==> src/rtl/tank_spawn_sched_if.sv <==
// ----------------------------------------------------------------------------
// tank_spawn_sched_if
// Groups the game-side signals of the enemy tank spawn scheduler.
//
// Signals:
//   tick        game -> sched  one-cycle slow game tick strobe
//   game_en     game -> sched  level, 1 = spawning allowed
//   tank_state  game -> sched  per-slot alive flags (bit i = enemy slot i)
//   tank_en     sched -> game  one-hot, one-cycle spawn grant
//   spawn_idx   sched -> game  index of the most recently granted slot
//   busy        sched -> game  scheduler FSM is not idle
//   spawn_count sched -> game  total grants issued, saturating at 255
//
// Modports:
//   master  the game logic (drives tick/game_en/tank_state)
//   slave   the scheduler
// ----------------------------------------------------------------------------
interface tank_spawn_sched_if;
    logic       tick;
    logic       game_en;
    logic [3:0] tank_state;
    logic [3:0] tank_en;
    logic [1:0] spawn_idx;
    logic       busy;
    logic [7:0] spawn_count;

    modport master (
        output tick, game_en, tank_state,
        input  tank_en, spawn_idx, busy, spawn_count
    );

    modport slave (
        input  tick, game_en, tank_state,
        output tank_en, spawn_idx, busy, spawn_count
    );
endinterface

==> src/rtl/tank_spawn_sched.sv <==
// ----------------------------------------------------------------------------
// tank_spawn_sched
// Enemy tank spawn scheduler. After a cooldown of COOLDOWN_TICKS game ticks
// it grants a spawn to the next dead enemy slot in round-robin order,
// provided fewer than MAX_ALIVE tanks are alive. Each grant is a one-cycle
// one-hot pulse on tank_en.
//
// Optional feature (macro SPAWN_ACK_EN): after a grant the FSM waits in ACK
// until the granted slot reports alive or ACK_TIMEOUT clk cycles elapse.
// With the macro undefined no ACK state or timer exists.
//
// Parameters:
//   COOLDOWN_TICKS  0..15   ticks between successive grants
//   MAX_ALIVE       1..4    cap on simultaneously alive tanks
//   ACK_TIMEOUT     1..255  ack wait in clk cycles (SPAWN_ACK_EN only)
//
// Ports:
//   clk   system clock
//   rst   asynchronous active-high reset
//   bus   tank_spawn_sched_if.slave (tick, game_en, tank_state in;
//         tank_en, spawn_idx, busy, spawn_count out)
// ----------------------------------------------------------------------------
module tank_spawn_sched #(
    parameter int COOLDOWN_TICKS = 4,
    parameter int MAX_ALIVE      = 4,
    parameter int ACK_TIMEOUT    = 16
) (
    input  logic                  clk,
    input  logic                  rst,
    tank_spawn_sched_if.slave     bus
);

    // Elaboration-time parameter range checks.
    if (COOLDOWN_TICKS < 0 || COOLDOWN_TICKS > 15) begin : g_bad_cooldown
        $error("COOLDOWN_TICKS out of range 0..15");
    end
    if (MAX_ALIVE < 1 || MAX_ALIVE > 4) begin : g_bad_max_alive
        $error("MAX_ALIVE out of range 1..4");
    end
    if (ACK_TIMEOUT < 1 || ACK_TIMEOUT > 255) begin : g_bad_ack_timeout
        $error("ACK_TIMEOUT out of range 1..255");
    end

    localparam logic [3:0] CNT_LOAD   = 4'(COOLDOWN_TICKS);
    localparam logic [2:0] ALIVE_CAP  = 3'(MAX_ALIVE);

`ifdef SPAWN_ACK_EN
    localparam logic [7:0] ACK_LOAD   = 8'(ACK_TIMEOUT);

    typedef enum logic [1:0] {
        ST_IDLE     = 2'd0,
        ST_COOLDOWN = 2'd1,
        ST_GRANT    = 2'd2,
        ST_ACK      = 2'd3
    } state_t;
`else
    typedef enum logic [1:0] {
        ST_IDLE     = 2'd0,
        ST_COOLDOWN = 2'd1,
        ST_GRANT    = 2'd2
    } state_t;
`endif

    state_t     r_state;
    logic [3:0] r_cnt;
    logic [1:0] r_rr_ptr;
    logic [3:0] r_tank_en;
    logic [1:0] r_spawn_idx;
    logic [7:0] r_spawn_count;
`ifdef SPAWN_ACK_EN
    logic [7:0] r_ack_tmr;
`endif

    logic [2:0] w_alive;
    logic       w_sel_found;
    logic [1:0] w_sel_idx;
    logic [1:0] w_probe;
    logic       w_grant_ok;

    // Number of currently alive enemy tanks.
    assign w_alive = {2'b00, bus.tank_state[0]} + {2'b00, bus.tank_state[1]}
                   + {2'b00, bus.tank_state[2]} + {2'b00, bus.tank_state[3]};

    // Round-robin search for the first dead slot, starting just after the
    // last granted slot. The 2-bit probe wraps naturally, so k=4 revisits
    // rr_ptr itself as the last candidate.
    // NOTE: every signal written here gets a default before the loop, so no
    // path leaves it unassigned and no latch is inferred.
    always_comb begin
        w_sel_found = 1'b0;
        w_sel_idx   = 2'd0;
        w_probe     = 2'd0;
        for (int k = 1; k <= 4; k++) begin
            w_probe = r_rr_ptr + 2'(k);
            if (!w_sel_found && !bus.tank_state[w_probe]) begin
                w_sel_found = 1'b1;
                w_sel_idx   = w_probe;
            end
        end
    end

    assign w_grant_ok = w_sel_found && (w_alive < ALIVE_CAP);

    // Single FSM block; every output is a register updated here.
    // NOTE: sequential state uses non-blocking assignments so all registers
    // sample pre-edge values, regardless of statement order.
    always_ff @(posedge clk or posedge rst) begin
        if (rst) begin
            r_state       <= ST_IDLE;
            r_cnt         <= 4'd0;
            r_rr_ptr      <= 2'd3;
            r_tank_en     <= 4'b0000;
            r_spawn_idx   <= 2'd0;
            r_spawn_count <= 8'd0;
`ifdef SPAWN_ACK_EN
            r_ack_tmr     <= 8'd0;
`endif
        end else begin
            // Grant pulse lasts exactly one cycle: cleared unless re-armed.
            r_tank_en <= 4'b0000;

            if (!bus.game_en) begin
                // Abort from any state; grant history is kept.
                r_state <= ST_IDLE;
                r_cnt   <= 4'd0;
            end else begin
                case (r_state)
                    ST_IDLE: begin
                        // A tick on this edge is ignored: cnt is freshly loaded.
                        r_state <= ST_COOLDOWN;
                        r_cnt   <= CNT_LOAD;
                    end

                    ST_COOLDOWN: begin
                        if (r_cnt == 4'd0) begin
                            if (w_grant_ok) begin
                                // Slot choice is latched here; later
                                // tank_state changes cannot alter it.
                                r_state     <= ST_GRANT;
                                r_tank_en   <= 4'b0001 << w_sel_idx;
                                r_rr_ptr    <= w_sel_idx;
                                r_spawn_idx <= w_sel_idx;
                                if (r_spawn_count != 8'hFF) begin
                                    r_spawn_count <= r_spawn_count + 8'd1;
                                end
                            end
                        end else if (bus.tick) begin
                            r_cnt <= r_cnt - 4'd1;
                        end
                    end

                    ST_GRANT: begin
`ifdef SPAWN_ACK_EN
                        r_state   <= ST_ACK;
                        r_ack_tmr <= ACK_LOAD;
`else
                        r_state <= ST_COOLDOWN;
                        r_cnt   <= CNT_LOAD;
`endif
                    end

`ifdef SPAWN_ACK_EN
                    ST_ACK: begin
                        // Leave on acknowledge, or on the edge where the
                        // timer would reach zero.
                        if (bus.tank_state[r_spawn_idx] || r_ack_tmr <= 8'd1) begin
                            r_state   <= ST_COOLDOWN;
                            r_cnt     <= CNT_LOAD;
                            r_ack_tmr <= 8'd0;
                        end else begin
                            r_ack_tmr <= r_ack_tmr - 8'd1;
                        end
                    end
`endif

                    default: begin
                        r_state <= ST_IDLE;
                        r_cnt   <= 4'd0;
                    end
                endcase
            end
        end
    end

    assign bus.tank_en     = r_tank_en;
    assign bus.spawn_idx   = r_spawn_idx;
    assign bus.spawn_count = r_spawn_count;
    assign bus.busy        = (r_state != ST_IDLE);

endmodule

==> src/flat_wrapper.sv <==
// flat-port wrapper written by rule: the top's interface ports become plain ports
module tank_spawn_sched_flat 
#(
    parameter int COOLDOWN_TICKS = 4,
    parameter int MAX_ALIVE      = 4,
    parameter int ACK_TIMEOUT    = 16
)
  (clk, rst, bus_tick, bus_game_en, bus_tank_state, bus_tank_en, bus_spawn_idx, bus_busy, bus_spawn_count);
  tank_spawn_sched_if bus_i ();
  input  logic clk;
  input  logic rst;
  input wire logic [$bits(bus_i.tick)-1:0] bus_tick;
  input wire logic [$bits(bus_i.game_en)-1:0] bus_game_en;
  input wire logic [$bits(bus_i.tank_state)-1:0] bus_tank_state;
  output wire logic [$bits(bus_i.tank_en)-1:0] bus_tank_en;
  output wire logic [$bits(bus_i.spawn_idx)-1:0] bus_spawn_idx;
  output wire logic [$bits(bus_i.busy)-1:0] bus_busy;
  output wire logic [$bits(bus_i.spawn_count)-1:0] bus_spawn_count;
  assign bus_i.tick = bus_tick;
  assign bus_i.game_en = bus_game_en;
  assign bus_i.tank_state = bus_tank_state;
  assign bus_tank_en = bus_i.tank_en;
  assign bus_spawn_idx = bus_i.spawn_idx;
  assign bus_busy = bus_i.busy;
  assign bus_spawn_count = bus_i.spawn_count;
  tank_spawn_sched #(.COOLDOWN_TICKS(COOLDOWN_TICKS), .MAX_ALIVE(MAX_ALIVE), .ACK_TIMEOUT(ACK_TIMEOUT)) u_core (.clk(clk), .rst(rst), .bus(bus_i));
endmodule
==> config.mk <==
export PLATFORM = ihp-sg13g2
export DESIGN_NAME = tank_spawn_sched_flat
export DESIGN_NICKNAME = d
export VERILOG_FILES = /design/src/rtl/tank_spawn_sched_if.sv /design/src/rtl/tank_spawn_sched.sv /design/src/flat_wrapper.sv
export SDC_FILE = /design/constraint.sdc
export NUM_CORES = 1
export LEC_CHECK = 0
export BUFFER_PORTS_ARGS = -buffer_cell sg13g2_buf_4
export CORE_AREA = 24 24 87 90
export CTS_CLUSTER_DIAMETER = 120
export DETAILED_ROUTE_END_ITERATION = 10
export DIE_AREA = 0 0 111 114
export GPL_TIMING_DRIVEN = 1
export PLACE_DENSITY = 0.8
export SLEW_MARGIN = 15
export SYNTH_ARGS = -nofsm -noshare
export SYNTH_HDL_FRONTEND = slang
export SYNTH_SLANG_ARGS = --single-unit
export TNS_END_PERCENT = 100
==> constraint.sdc <==
create_clock -name clk -period 1.5 [get_ports clk]
set_clock_uncertainty 0.1 [all_clocks]
set_input_delay 0.3 -clock clk [delete_from_list [all_inputs] [get_ports clk]]
set_output_delay 0.3 -clock clk [all_outputs]
set_load 0.01 [all_outputs]
==> ihp-sg13g2_excerpts/config.mk <==
# Some lines of ihp-sg13g2/config.mk
# The design's config.mk overrides what is set with ?=.
export DONT_USE_CELLS += \
sg13g2_lgcp_1 \
sg13g2_sighold \
sg13g2_slgcp_1 \
sg13g2_dfrbp_2
export MIN_ROUTING_LAYER    ?= Metal2
export MAX_ROUTING_LAYER    ?= Metal5
==> ihp-sg13g2_excerpts/tech.lef <==
# Some lines of ihp-sg13g2/lef/sg13g2_tech.lef
LAYER Metal1
  TYPE ROUTING ;
  DIRECTION HORIZONTAL ;
  PITCH 0.42 ;
  WIDTH 0.16 ;
END Metal1
LAYER Metal2
  TYPE ROUTING ;
  DIRECTION VERTICAL ;
  PITCH 0.48 ;
  WIDTH 0.20 ;
END Metal2
LAYER Metal3
  TYPE ROUTING ;
  DIRECTION HORIZONTAL ;
  PITCH 0.42 ;
  WIDTH 0.20 ;
END Metal3
LAYER Metal4
  TYPE ROUTING ;
  DIRECTION VERTICAL ;
  PITCH 0.48 ;
  WIDTH 0.20 ;
END Metal4
LAYER Metal5
  TYPE ROUTING ;
  DIRECTION HORIZONTAL ;
  PITCH 0.42 ;
  WIDTH 0.20 ;
END Metal5
# Some lines of ihp-sg13g2/lef/sg13g2_stdcell.lef
SITE CoreSite
  CLASS CORE ;
  SIZE 0.48 BY 3.78 ;
END CoreSite
==> ihp-sg13g2_excerpts/setRC.tcl <==
# Some lines of ihp-sg13g2/setRC.tcl
# Resistance in kohm and capacitance in pF, per um of wire. Final timing uses extracted values instead.
set_layer_rc -layer Metal2 -resistance 2.53519E-03 -capacitance 1.69121E-04
set_layer_rc -layer Metal3 -resistance 1.54329E-03 -capacitance 1.82832E-04
set_layer_rc -layer Metal4 -resistance 6.31424E-04 -capacitance 1.66454E-04
set_layer_rc -layer Metal5 -resistance 6.84051E-04 -capacitance 8.57431E-05
set_wire_rc -signal -resistance 2.07259E-03 -capacitance 1.73072E-04
set_wire_rc -clock -resistance 2.48603E-03 -capacitance 1.44812E-04
==> ihp-sg13g2_excerpts/cells.lib <==
/* Excerpt of the cell library that the flow read, with its values unchanged. It holds, for a
   selection of cell families, the type with the most instances after synthesis of run 1. It also
   covers part of the worst setup path after layout of run 1. Some of that path's arcs have their
   delay table, with only the index points near the path's slews and loads. Where several tables fit
   an arc's edges, the slowest sets its delay; tables that set no delay on this path are left out.
   The other tables are samples, cut to their first index points. Everything else is left out. */
/* ihp-sg13g2/lib/sg13g2_stdcell_typ_1p20V_25C.lib */
library (sg13g2_stdcell_typ_1p20V_25C) {
  delay_model : table_lookup;
  capacitive_load_unit (1,pf);
  leakage_power_unit : "1pW";
  time_unit : "1ns";
  voltage_unit : "1V";
  input_threshold_pct_fall : 50;
  input_threshold_pct_rise : 50;
  nom_temperature : 25;
  nom_voltage : 1.2;
  output_threshold_pct_fall : 50;
  output_threshold_pct_rise : 50;
  slew_lower_threshold_pct_fall : 20;
  slew_lower_threshold_pct_rise : 20;
  slew_upper_threshold_pct_fall : 80;
  slew_upper_threshold_pct_rise : 80;
  operating_conditions (sg13g2_stdcell_typ_1p20V_25C) {
    process : 1;
    temperature : 25;
    voltage : 1.2;
  }
  lu_table_template (TIMING_DELAY_7x7ds1) {
    variable_1 : input_net_transition;
    variable_2 : total_output_net_capacitance;
  }
  power_lut_template (passive_POWER_7x1ds1) {
    variable_1 : input_transition_time;
  }
  cell (sg13g2_a21oi_1) {
    area : 9.072;
    cell_leakage_power : 114.477;
    pin (Y) {
      direction : "output";
      function : "!((A1*A2)+B1)";
    }
    pin (A1) {
      direction : "input";
      capacitance : 0.00301392;
      rise_capacitance : 0.00298592;
      fall_capacitance : 0.00304192;
    }
    pin (A2) {
      direction : "input";
      capacitance : 0.00304949;
      rise_capacitance : 0.00309582;
      fall_capacitance : 0.00300316;
    }
    pin (B1) {
      direction : "input";
      capacitance : 0.00287829;
      rise_capacitance : 0.0029488;
      fall_capacitance : 0.00280779;
    }
  }
  cell (sg13g2_and3_1) {
    area : 12.7008;
    pin (X) {
      direction : "output";
      function : "(A*B*C)";
      timing () {
        related_pin : "B";
        timing_sense : positive_unate;
        timing_type : combinational;
        cell_rise (TIMING_DELAY_7x7ds1) {
          index_1 ("0.0966, 0.174");
          index_2 ("0.001, 0.0234");
          values ( \
            "0.129781, 0.205969", \
            "0.152556, 0.230409" \
          );
        }
      }
    }
    pin (A) {
      direction : "input";
      capacitance : 0.00253572;
      rise_capacitance : 0.0025286;
      fall_capacitance : 0.00254283;
    }
    pin (B) {
      direction : "input";
      capacitance : 0.00251441;
      rise_capacitance : 0.00255653;
      fall_capacitance : 0.00247229;
    }
    pin (C) {
      direction : "input";
      capacitance : 0.00252248;
      rise_capacitance : 0.00257661;
      fall_capacitance : 0.00246835;
    }
  }
  cell (sg13g2_dfrbpq_1) {
    area : 48.9888;
    cell_leakage_power : 510.516;
    pin (Q) {
      direction : "output";
      function : "IQ";
    }
    pin (CLK) {
      direction : "input";
      capacitance : 0.00276968;
      rise_capacitance : 0.00296935;
      fall_capacitance : 0.00253673;
      internal_power () {
        rise_power (passive_POWER_7x1ds1) {
          index_1 ("0.0186, 0.0966");
          values ( \
            "0.0110468, 0.0106605" \
          );
        }
      }
    }
    pin (D) {
      direction : "input";
      capacitance : 0.00141962;
      rise_capacitance : 0.00140953;
      fall_capacitance : 0.00142972;
    }
    pin (RESET_B) {
      direction : "input";
      capacitance : 0.00508666;
      rise_capacitance : 0.00509659;
      fall_capacitance : 0.00507838;
    }
    ff (IQ,IQN) {
      clear : "RESET_B'";
      clocked_on : "CLK";
      next_state : "D";
    }
  }
  cell (sg13g2_inv_1) {
    area : 5.4432;
    cell_leakage_power : 63.0032;
    pin (Y) {
      direction : "output";
      function : "!(A)";
    }
    pin (A) {
      direction : "input";
      capacitance : 0.00286745;
      rise_capacitance : 0.0029192;
      fall_capacitance : 0.00281571;
    }
  }
  cell (sg13g2_inv_2) {
    area : 7.2576;
    pin (Y) {
      direction : "output";
      function : "!(A)";
      timing () {
        related_pin : "A";
        timing_sense : negative_unate;
        timing_type : combinational;
        cell_rise (TIMING_DELAY_7x7ds1) {
          index_1 ("0.0966, 0.174");
          index_2 ("0.001, 0.0468");
          values ( \
            "0.0336635, 0.126716", \
            "0.0413265, 0.160105" \
          );
        }
      }
    }
    pin (A) {
      direction : "input";
      capacitance : 0.00567488;
      rise_capacitance : 0.0057764;
      fall_capacitance : 0.00557335;
    }
  }
  cell (sg13g2_mux2_1) {
    area : 18.144;
    pin (X) {
      direction : "output";
      function : "(!S*A0)+(S*A1)";
      timing () {
        related_pin : "S";
        timing_sense : negative_unate;
        timing_type : combinational;
        when : "(A0 * !A1)";
        cell_fall (TIMING_DELAY_7x7ds1) {
          index_1 ("0.0186, 0.0966, 0.174");
          index_2 ("0.001, 0.0234");
          values ( \
            "0.138607, 0.204684", \
            "0.171992, 0.237997", \
            "0.193266, 0.259153" \
          );
        }
      }
    }
    pin (A0) {
      direction : "input";
      capacitance : 0.00278055;
      rise_capacitance : 0.00282301;
      fall_capacitance : 0.00273808;
    }
    pin (A1) {
      direction : "input";
      capacitance : 0.00288461;
      rise_capacitance : 0.0029269;
      fall_capacitance : 0.00284232;
    }
    pin (S) {
      direction : "input";
      capacitance : 0.00505031;
      rise_capacitance : 0.00509659;
      fall_capacitance : 0.00500403;
    }
  }
  cell (sg13g2_nand2b_1) {
    area : 9.072;
    cell_leakage_power : 128.618;
    pin (Y) {
      direction : "output";
      function : "!(!A_N*B)";
    }
    pin (A_N) {
      direction : "input";
      capacitance : 0.00224218;
      rise_capacitance : 0.0022721;
      fall_capacitance : 0.00221226;
    }
    pin (B) {
      direction : "input";
      capacitance : 0.00302537;
      rise_capacitance : 0.00314371;
      fall_capacitance : 0.00290704;
    }
  }
  cell (sg13g2_nand4_1) {
    area : 10.8864;
    pin (Y) {
      direction : "output";
      function : "!(A*B*C*D)";
      timing () {
        related_pin : "D";
        timing_sense : negative_unate;
        timing_type : combinational;
        cell_fall (TIMING_DELAY_7x7ds1) {
          index_1 ("0.0966, 0.174, 0.3294");
          index_2 ("0.001, 0.0234");
          values ( \
            "0.108794, 0.289985", \
            "0.1265, 0.313436", \
            "0.15249, 0.354015" \
          );
        }
      }
    }
    pin (A) {
      direction : "input";
      capacitance : 0.00287103;
      rise_capacitance : 0.00290247;
      fall_capacitance : 0.00283958;
    }
    pin (B) {
      direction : "input";
      capacitance : 0.00301034;
      rise_capacitance : 0.00310698;
      fall_capacitance : 0.00291369;
    }
    pin (C) {
      direction : "input";
      capacitance : 0.00302907;
      rise_capacitance : 0.00313842;
      fall_capacitance : 0.00291972;
    }
    pin (D) {
      direction : "input";
      capacitance : 0.00299934;
      rise_capacitance : 0.00312127;
      fall_capacitance : 0.00287742;
    }
  }
  cell (sg13g2_o21ai_1) {
    area : 9.072;
    cell_leakage_power : 126.64;
    pin (Y) {
      direction : "output";
      function : "!((A1+A2)*B1)";
    }
    pin (A1) {
      direction : "input";
      capacitance : 0.00337155;
      rise_capacitance : 0.00346418;
      fall_capacitance : 0.00327892;
    }
    pin (A2) {
      direction : "input";
      capacitance : 0.0033406;
      rise_capacitance : 0.00352754;
      fall_capacitance : 0.00315366;
    }
    pin (B1) {
      direction : "input";
      capacitance : 0.00320963;
      rise_capacitance : 0.00329962;
      fall_capacitance : 0.00311964;
    }
  }
}
; ---- Use of the excerpt's cells after synthesis of run 1
[synth_cell_usage]
columns = cell_type, count, area_um2
row1 = dfrbpq_1, 22, 1077.8
row2 = a21oi_1, 13, 117.9
row3 = inv_1, 9, 49.0
row4 = nand2b_1, 8, 72.6
row5 = o21ai_1, 6, 54.4
row6 = mux2_1, 5, 90.7
row7 = nand4_1, 5, 54.4
row8 = and3_1, 3, 38.1
row9 = inv_2, 1, 7.3
row10 = other types (16), 34, 333.8
row11 = all cells, 106, 1896.0

; ---- Cell delays on the worst setup path of the routed design of run 1
; Extracted parasitics: loads include the wires, and delays are computed at the effective capacitance, not at the whole load.
[layout_path_start]
path_kind = register to register
launch_clk_at_ns = 0.1844
[layout_arcs]
columns = cell_type, arc, edges, input_wire_delay_ns, input_slew_ns, output_load_pF, arc_delay_ns, out_arrival_ns
row1 = dfrbpq_1, CLK to Q, rise to fall, 0.0000, 0.0609, 0.0201, 0.2213, 0.4056
row2 = nor4_2, B to Y, fall to rise, 0.0001, 0.0693, 0.0185, 0.2281, 0.6338
row3 = nand4_1, D to Y, rise to fall, 0.0003, 0.2092, 0.0097, 0.2064, 0.8405
row4 = inv_2, A to Y, fall to rise, 0.0001, 0.1459, 0.0341, 0.1169, 0.9575
row5 = and3_1, B to X, rise to rise, 0.0007, 0.1019, 0.0152, 0.1795, 1.1377
row6 = mux2_1, S to X, rise to fall, 0.0002, 0.0778, 0.0028, 0.1693, 1.3072
[layout_path_end]
arrival_time_ns = 1.3072
required_ns = 1.4866
setup_slack_ns = 0.1794

==> reports/metrics.cfg, run 1 <==
[synth]
synth.ff_latch_count=22
synthTopCellsByCount=dfrbpq_1, a21oi_1, inv_1
yosys.area.top_type_share_pct=56.84
syn_area_sq_um=1896
synth_flop_cell=dfrbpq_1
synth_nets=114
synth_most_common_cell=dfrbpq_1
synth_top_area_cell=dfrbpq_1
syn_avg_cell_area_sq_um=17.89
synth_warnings=1
synthTopCellsByArea=dfrbpq_1, a21oi_1, mux2_1, nand2b_1, nand4_1
ys_types=25
yosysSeqAreaShare_pct=56.84
synth_cells=106

[hold_path]
hold_end=u_core.r_state[0]$_DFFE_PP0P_
worstHoldPathCells=3
hp-class=primary input to flip-flop
holdCritStartpoint=bus_game_en

[power]
p_leak_nw=106.0
powerDensity_nw_per_um2=665.4
power_frac_comb_pct=20.0
vdd_ir_drop_max_v=0.009018
sw_frac_of_total_pct=22.76
internal_power_w=0.001182
clkPwrFrac_pct=12.5
seqPwrFrac_pct=67.5
p_sw_w=0.0003485

[cts]
clk_latency_ns=0.19
cts_resized=0
root_buffer=buf_2
hold_buffers=0
path_clk_slew_ns=0.07
clock_sinks=22
cts_buffers=5
clockBufferDepth=2
htreeDepth=2
cts_setup_buffers=0
cts_tree=done

[worst_setup_path]
cp-end-kind=flip-flop
path_class=flip-flop to flip-flop
crit_path_max_fanout=7
crit_chain=nor4_2 > nand4_1 > inv_2 > and3_1 > mux2_1
crit_arrival_ns=1.31
slowest_stage=nor4_2
ff2ff_path_depth=5
crit_required_ns=1.49
rr_endpoint=u_core.bus.spawn_count[6]$_DFFE_PP0P_
critPathLaunchType=flip-flop
cpLargestDelayFamily=simple AND/OR/NAND/NOR gates
cpPeakStageDelay_ns=0.23
path_buf_inv=1
r2r-start=u_core.r_cnt[1]$_DFFE_PP0P_
r2r_slack_ns=0.18

[grt]
grt.overflow.total=0
grtUsageTotal_pct=4.199
grt_max_degree=9
grt_pass1_vias=894
grt_pass1_wl_microns=5839
antenna_found_initial=0

[drt]
wire_per_inst_microns=25.65
routed_wl_microns=3566
drt-metal2-wl_microns=1885
dr_wl_metal3_microns=1477
first_iter_violations=69
vias=903
antenna_left=0
dr_wl_metal4_microns=204
dr.pass1.iters=4
drt-vias-per-instance=6.496
route.detailed.drc=0

[sta]
drv_fanout=0
clock.fmax_mhz=757.3
hold_violations=0
worst_pin_slew_ns=0.2437
rsz0062_at_grt=no
setup-tns-final_ns=0
slew_violations=0
final-setup-viol-count=0
fin_crit_ns=1.321
maxSlewHeadroom_pct=90.28
post-route-period-util_pct=88.04

[die]
start_util_pct=49.86
fp.dieW_microns=111
die_h_microns=114
ios=23
dieArea_sq_um=12650
core_area_sq_um=3803
row_count=16
tap_cells=0

[placed_design]
dp_hpwl_microns=2816
gp_congestion=0.4817
place_area_sq_um=2244
io_buffers=22
place_inst=132

[layout]
stdcell_count=139
synthToLayoutAreaGrowth_pct=21.34
final_cell_area_sq_um=2301
drive_gt1_share_pct=21.58
n_antenna_cell=0
fin_nets=147

[run_status]
status=finished, final reports clean

[run]
maxCapViolations=0

tightest hold or removal path, delay by kind of cell:
kind	cells	cell delay [ns]
AO/OA/AOI/OAI	1	0.03
buffers and inverters	2	0.10
worst max path at each step:
stage / startpoint / to / slack [ns] / cells past startpoint
global route: u_core.r_cnt[1]$_DFFE_PP0P_ / u_core.bus.spawn_idx[0]$_DFFE_PP0P_ / 0.08 / 7
global placement: bus_game_en / u_core.bus.spawn_count[6]$_DFFE_PP0P_ / 0.18 / 6
floorplan: bus_game_en / u_core.bus.spawn_count[6]$_DFFE_PP0P_ / 0.22 / 5
detailed placement: bus_game_en / u_core.bus.spawn_count[6]$_DFFE_PP0P_ / 0.14 / 6
finish: u_core.r_cnt[1]$_DFFE_PP0P_ / u_core.bus.spawn_count[6]$_DFFE_PP0P_ / 0.18 / 5
CTS: u_core.r_cnt[1]$_DFFE_PP0P_ / u_core.bus.spawn_count[6]$_DFFE_PP0P_ / 0.18 / 5
area by class of cell:
class | count | area, sq um
clock buffers | 5 | 45.36
inverters | 10 | 56.25
repair buffers | 27 | 357.4
multi-input cells | 73 | 753.0
clock inverters | 2 | 10.89
fillers | 205 | 1502
flip-flops and latches | 22 | 1078
placed cells by master (no fill, tap or decap), types with 2 or more instances in the layout:
cell      instances
nand2b_1          8
buf_1             4
mux2_1            5
nor2b_1           3
and3_1            3
nor2_1            4
inv_1            11
a21oi_1          13
nand4_1           5
buf_4            22
nor3_1            5
a21o_1            2
o21ai_1           6
nand2_1           6
buf_2             6
dfrbpq_1         22
nand3_1           4
through the flow:
step           power, W  setup WS, ns  util, %  hold slack [ns]
4_1_cts        0.001546        0.1805    60.50           0.1690
3_5_place_dp   0.001359        0.1382    59.02           0.1988
3_3_place_gp   0.001340        0.1798    59.02           0.1924
6_report       0.001531        0.1794    60.50           0.1740
2_1_floorplan  0.001176        0.2209        -           0.1788
5_1_grt        0.001614       0.07620    60.50           0.1531
routing by layer:
metal	vias to the layer above	global-route usage (%)	share of wire (%)
Metal1	454	-	-
Metal5	-	0	0
Metal3	47	6.252	41
Metal2	402	11.22	53
Metal4	0	0	5.7
state kept, by name, summed over array words and instances (netlist names):
| name | cells |
|---|---|
| u_core.bus.tank_en | 4 |
| u_core.bus.spawn_idx | 2 |
| u_core.r_rr_ptr | 2 |
| u_core.r_cnt | 4 |
| u_core.bus.spawn_count | 8 |
| u_core.r_state | 2 |
kinds of logic after synthesis:
| kind of cell | after synthesis | share of synthesized area, % |
|---|---|---|
| buffers and inverters | 11 | 3.445 |
| xor gates and xnor gates | 2 | 1.531 |
| muxes | 5 | 4.785 |
| AOI/OAI and AO/OA | 22 | 11.00 |
| DFF | 22 | 56.84 |
| and+or+nand+nor | 44 | 22.39 |
power by group through the flow:
stage                     sequential (W)  clock [W]  combinational, W
after floorplan                  0.00104          0          0.000137
after global placement           0.00104          0          0.000300
after detailed placement         0.00105          0          0.000312
after CTS                        0.00103   0.000200          0.000312
after global routing             0.00105   0.000220          0.000343
final                            0.00103   0.000192          0.000306
Power figures use the tool's default switching activity.
==> run 2, diff against run 1 <==
--- a/config.mk
+++ b/config.mk
@@ -6,12 +6,14 @@
 export NUM_CORES = 1
 export LEC_CHECK = 0
 export BUFFER_PORTS_ARGS = -buffer_cell sg13g2_buf_4
-export CORE_AREA = 24 24 87 90
+export CELL_PAD_IN_SITES_DETAIL_PLACEMENT = 0
+export CELL_PAD_IN_SITES_GLOBAL_PLACEMENT = 2
+export CORE_MARGIN = 24
+export CORE_UTILIZATION = 36
 export CTS_CLUSTER_DIAMETER = 120
 export DETAILED_ROUTE_END_ITERATION = 10
-export DIE_AREA = 0 0 111 114
 export GPL_TIMING_DRIVEN = 1
-export PLACE_DENSITY = 0.8
+export PLACE_DENSITY = 0.87
 export SLEW_MARGIN = 15
 export SYNTH_ARGS = -nofsm -noshare
 export SYNTH_HDL_FRONTEND = slang
==> run 2 against run 1 <==
  * Register-to-register slack improved by 0.02 ns
  * Hold slack worse by 0.0084 ns
  * Utilization down 13 points
  * Combinational power is essentially flat
  * Clock power increased by 33%
  * Non-clock buffer count grew 1
  * Via count shrank 9.3%
==> reports/metrics.cfg, run 2 (synthesis results as in run 1) <==
[drt]
first_iter_violations=39  ; -43%
drt-vias-per-instance=5.850  ; -10%
wire_per_inst_microns=24.45  ; -4.7%
antenna_left=0  ; unchanged
dr.pass1.iters=4  ; unchanged
route.detailed.drc=0  ; unchanged
dr_wl_metal3_microns=1512  ; +2.4%
routed_wl_microns=3423  ; -4.0%
dr_wl_metal4_microns=52  ; -75%
vias=819  ; -9.3%
drt-metal2-wl_microns=1859  ; -1.4%

[die]
start_util_pct=38.45  ; -11 points
die_h_microns=120.6  ; +5.8%
row_count=18  ; +2
ios=23  ; unchanged
fp.dieW_microns=120.6  ; +8.6%
dieArea_sq_um=14540  ; +15%
tap_cells=0  ; unchanged
core_area_sq_um=4932  ; +30%

[sta]
hold_violations=0  ; unchanged
maxSlewHeadroom_pct=89.38  ; -0.90 points
fin_crit_ns=1.298  ; -0.02264 ns
drv_fanout=0  ; unchanged
clock.fmax_mhz=770.5  ; +1.7%
final-setup-viol-count=0  ; unchanged
slew_violations=0  ; unchanged
rsz0062_at_grt=no
post-route-period-util_pct=86.53  ; -1.5 points
worst_pin_slew_ns=0.2664  ; +0.02268 ns
fin_ws_ns=0.2021  ; +0.02264 ns
setup-tns-final_ns=0  ; unchanged

[cts]
hold_buffers=0  ; unchanged
clk_latency_ns=0.19  ; about the same
clock_sinks=22  ; unchanged
cts_tree=done
cts_buffers=5  ; unchanged
path_clk_slew_ns=0.04  ; -0.03 ns
htreeDepth=2  ; unchanged
clockBufferDepth=2  ; unchanged
cts_resized=0  ; unchanged
root_buffer=buf_4
cts_setup_buffers=0  ; unchanged

[placed_design]
dp_slack_ns=0.05948  ; -0.07874 ns
dp_hpwl_microns=2685  ; -4.6%
gp_congestion=0.4739  ; -1.6%
place_inst=133  ; +0.76%
io_buffers=22  ; unchanged

[worst_setup_path]
startpoint=u_core.r_cnt[1]$_DFFE_PP0P_
r2r-start=u_core.r_cnt[1]$_DFFE_PP0P_
crit_chain=nor4_2 > nand4_1 > inv_2 > buf_1 > buf_1 > nor2_1 > a21oi_1
slowest_stage=dfrbpq_1
cpPeakStageDelay_ns=0.21  ; -0.02 ns
crit_end=u_core.r_rr_ptr[1]$_DFFE_PP1P_
crit_path_max_fanout=8  ; +1
cp_common_cell=buf_1
ff2ff_path_depth=7  ; +2
rr_endpoint=u_core.r_rr_ptr[1]$_DFFE_PP1P_
cp-end-kind=flip-flop
crit_arrival_ns=1.26  ; -0.05 ns
crit_required_ns=1.47  ; -0.02 ns
critPathLaunchType=flip-flop
r2r_slack_ns=0.20  ; +0.02 ns
path_class=flip-flop to flip-flop

[layout]
layout_commonest_cell=buf_4
final_cell_mix=buf_4, dfrbpq_1, a21oi_1
largest_reg_flops=8  ; unchanged
drive_gt1_share_pct=21.43  ; -0.15 points
synthToLayoutAreaGrowth_pct=23.16
fin_nets=148  ; +0.68%
stdcell_count=140  ; +0.72%
n_antenna_cell=0  ; unchanged

[hold_path]
hp-class=primary input to flip-flop

[grt]
grtUsageTotal_pct=3.581  ; -0.62 points
grt.overflow.total=0  ; unchanged
grt_pass1_vias=839  ; -6.2%
antenna_found_initial=0  ; unchanged
grt_pass1_wl_microns=5443  ; -6.8%
grt_max_degree=9  ; unchanged

[run_status]
status=finished, final reports clean

[power]
powerDensity_nw_per_um2=683.6  ; +2.7%
p_leak_nw=173.4  ; +64%
vdd_ir_drop_max_v=0.004205  ; -53%

[run]
maxCapViolations=0  ; unchanged

==> run 2: cell types whose count changed in the layout (fill, tap and decap cells not counted) <==
cell,delta
buf_1,+1
buf_4,+5
buf_2,-5
==> run 2: worst min path at each step <==
stage	from	cells after the start	end	slack [ns]
4_1_cts	bus_game_en	3	u_core.r_state[0]$_DFFE_PP0P_	0.16
3_3_place_gp	u_core.r_cnt[3]$_DFFE_PP0P_	2	u_core.r_cnt[3]$_DFFE_PP0P_	0.19
2_1_floorplan	u_core.r_cnt[3]$_DFFE_PP0P_	2	u_core.r_cnt[3]$_DFFE_PP0P_	0.18
6_report	bus_game_en	3	u_core.r_cnt[2]$_DFFE_PP0P_	0.17
5_1_grt	bus_game_en	3	u_core.r_cnt[2]$_DFFE_PP0P_	0.15
3_5_place_dp	u_core.r_cnt[3]$_DFFE_PP0P_	2	u_core.r_cnt[3]$_DFFE_PP0P_	0.20
==> run 2: layout make-up <==
class                   count  area (sq um)
fillers                   296          2596
flip-flops and latches     22          1078
multi-input cells          73         753.0
repair buffers             28         364.7
clock buffers               5         72.58
inverters                  10         56.25
clock inverters             2         10.89
==> run 2: worst max-delay path, delay by kind of cell, from the launching register on <==
family | cells | cell delay, ns
buffers and inverters | 3 | 0.39
DFF | 1 | 0.21
and+or+nand+nor | 3 | 0.40
AOI/OAI and AO/OA | 1 | 0.06
==> run 2: where the power goes <==
| part | total [W] | switching, W | internal (W) |
|---|---|---|---|
| Sequential | 0.00104 | 0.0000850 | 0.000951 |
| Clock | 0.000256 | 0.000129 | 0.000127 |
| Combinational | 0.000304 | 0.000137 | 0.000167 |
==> run 2: per-layer routing <==
metal	track usage, %	vias up	share of wire [%]
Metal4	0	0	1.5
Metal3	6.045	13	44
Metal1	-	456	-
Metal2	8.563	350	54
Metal5	0	-	0
==> run 2: metrics by stage <==
step	utilization (%)	power (W)	hold slack [ns]	instance area [sq um]
finish	47.35	0.001596	0.1655	2335
CTS	47.35	0.001617	0.1590	2335
floorplan	-	0.001176	0.1788	1896
global route	47.35	0.001679	0.1485	2335
global placement	45.66	0.001350	0.1921	2252
detailed placement	45.66	0.001356	0.2011	2252
==> run 3, diff against run 2 <==
--- a/config.mk
+++ b/config.mk
@@ -9,11 +9,11 @@
 export CELL_PAD_IN_SITES_DETAIL_PLACEMENT = 0
 export CELL_PAD_IN_SITES_GLOBAL_PLACEMENT = 2
 export CORE_MARGIN = 24
-export CORE_UTILIZATION = 36
+export CORE_UTILIZATION = 39
 export CTS_CLUSTER_DIAMETER = 120
 export DETAILED_ROUTE_END_ITERATION = 10
 export GPL_TIMING_DRIVEN = 1
-export PLACE_DENSITY = 0.87
+export PLACE_DENSITY = 0.93
 export SLEW_MARGIN = 15
 export SYNTH_ARGS = -nofsm -noshare
 export SYNTH_HDL_FRONTEND = slang
==> constraint.sdc (replaced) <==
create_clock -name clk -period 1.6 [get_ports clk]
set_clock_uncertainty 0.1 [all_clocks]
set_input_delay 0.32 -clock clk [delete_from_list [all_inputs] [get_ports clk]]
set_output_delay 0.32 -clock clk [all_outputs]
set_load 0.01 [all_outputs]
==> run 3 against run 2 <==
  * Via count shrank 0.73%
  * Hold slack improved by 0.023 ns
  * Design area decreased by 0.54%
  * Critical path depth down 2
  * Clock power is 9.0% lower
  * Sequential cell count is the same
  * Cell count shrank 1.4%
  * Critical path type unchanged
  * Largest cell class unchanged
==> reports/metrics.cfg, run 3 (synthesis results as in run 1) <==
[layout]
final_cell_area_sq_um=2322  ; -0.54%
layout_commonest_cell=buf_4
drive_gt1_share_pct=22.46  ; +1.0 points
largest_reg_flops=8  ; unchanged
final_cell_mix=buf_4, dfrbpq_1, a21oi_1
fin_nets=146  ; -1.4%
nFillCells=254  ; -14%
synthToLayoutAreaGrowth_pct=22.49
layout.area.seq_sq_um=1078  ; unchanged
n_antenna_cell=0  ; unchanged
multiInputGateArea_sq_um=753.0  ; unchanged

[power]
vdd_ir_drop_max_v=0.006793  ; +62%
finalPower_w=0.001484  ; -7.1%
p_leak_nw=147.5  ; -15%
powerDensity_nw_per_um2=638.8  ; -6.6%

[grt]
grt.overflow.total=0  ; unchanged
grt_pass1_vias=856  ; +2.0%
grt_max_degree=9  ; unchanged
antenna_found_initial=0  ; unchanged
grtUsageTotal_pct=3.559  ; -0.022 points
grt_pass1_wl_microns=5443  ; unchanged

[run]
maxCapViolations=0  ; unchanged

[sta]
setup-tns-final_ns=0  ; unchanged
drv_fanout=0  ; unchanged
slew_violations=0  ; unchanged
rsz0062_at_grt=no
final-setup-viol-count=0  ; unchanged
maxSlewHeadroom_pct=90.05  ; +0.67 points
post-route-period-util_pct=83.17  ; -3.4 points
hold_violations=0  ; unchanged
clock.fmax_mhz=751.5  ; -2.5%
fin_crit_ns=1.331  ; +0.03284 ns
worst_pin_slew_ns=0.2495  ; -0.01688 ns

[worst_setup_path]
ff2ff_path_depth=5  ; -2
crit_path_max_fanout=8  ; unchanged
crit_arrival_ns=1.30  ; +0.04 ns
r2r-start=u_core.r_cnt[1]$_DFFE_PP0P_
path_class=flip-flop to flip-flop
crit_required_ns=1.57  ; +0.10 ns
cp-end-kind=flip-flop
critPathLaunchType=flip-flop
startpoint=u_core.r_cnt[1]$_DFFE_PP0P_

[drt]
routed_wl_microns=3218  ; -6.0%
vias=813  ; -0.73%
drt-vias-per-instance=5.891  ; +0.71%
dr.pass1.iters=4  ; unchanged
first_iter_violations=45  ; +15%
wire_per_inst_microns=23.32  ; -4.6%
route.detailed.drc=0  ; unchanged
antenna_left=0  ; unchanged

[cts]
root_buffer=buf_4
path_clk_slew_ns=0.04  ; about the same
cts_resized=0  ; unchanged
clockBufferDepth=2  ; unchanged
hold_buffers=0  ; unchanged
cts_buffers=5  ; unchanged
clock_sinks=22  ; unchanged
cts_setup_buffers=0  ; unchanged
cts_tree=done
clk_latency_ns=0.19  ; about the same
htreeDepth=2  ; unchanged

[run_status]
status=finished, final reports clean

[die]
ios=23  ; unchanged
row_count=17  ; -1
die_h_microns=117.7  ; -2.4%
core_area_sq_um=4473  ; -9.3%
fp.dieW_microns=117.7  ; -2.4%
dieArea_sq_um=13860  ; -4.7%
tap_cells=0  ; unchanged
start_util_pct=42.39  ; +3.9 points

[hold_path]
holdCritStartpoint=bus_game_en
worstHoldPathCells=3  ; unchanged
hp-class=primary input to flip-flop

[placed_design]
place_area_sq_um=2239  ; -0.56%
io_buffers=22  ; unchanged
dp_hpwl_microns=2565  ; -4.5%
gp_congestion=0.4994  ; +5.4%

==> run 3: cell count changes in the layout (fill, tap and decap cells not counted), sizes merged <==
cell / change
buf: -2
==> run 3: final cells by class <==
class                   count  share of cell area [%]
inverters                  10                   2.422
repair buffers             26                   15.16
clock inverters             2                  0.4688
clock buffers               5                   3.125
multi-input cells          73                   32.42
flip-flops and latches     22                   46.41
==> run 3: per-stage QoR <==
stage / hold WS [ns] / worst slack [ns] / utilization (%) / instances
CTS: 0.1829 / 0.2591 / 51.93 / 138
detailed placement: 0.1998 / 0.2086 / 50.06 / 131
global placement: 0.1916 / 0.2282 / 50.06 / 131
global route: 0.1899 / 0.06979 / 51.93 / 138
finish: 0.1883 / 0.2693 / 51.93 / 138
floorplan: 0.1788 / 0.3009 / - / 106
==> run 3: routing by layer <==
metal   track usage (%)  vias to the layer above  wire (microns)
Metal1                -                      453               -
Metal2            8.694                      354            1687
Metal3            5.860                        6            1518
Metal4                0                        0              13
Metal5                0                        -               0
==> run 3: final timing paths <==
check                                                       to  slack [ns]
min                                u_core.r_cnt[2]$_DFFE_PP0P_        0.19
max                        u_core.bus.spawn_idx[1]$_DFFE_PP0P_        0.27
min in group asynchronous          u_core.r_cnt[1]$_DFFE_PP0P_        0.39
min reg2reg                u_core.bus.spawn_idx[0]$_DFFE_PP0P_        0.21
max in group asynchronous  u_core.bus.spawn_idx[1]$_DFFE_PP0P_        0.80
max reg2reg                u_core.bus.spawn_idx[1]$_DFFE_PP0P_        0.27
==> run 3: power breakdown <==
group / total, W / switching [W] / internal, W
logic: 0.000280 / 0.000125 / 0.000155
clock network: 0.000233 / 0.000114 / 0.000119
registers: 0.000970 / 0.0000784 / 0.000892
total: 0.00148 / 0.000318 / 0.00117
==> run 3: worst max-delay path, stage by stage, from the launching register on <==
cell,delay (ns)
dfrbpq_1,0.21
nor4_2,0.22
nand4_1,0.20
inv_2,0.12
buf_1,0.17
mux2_1,0.19
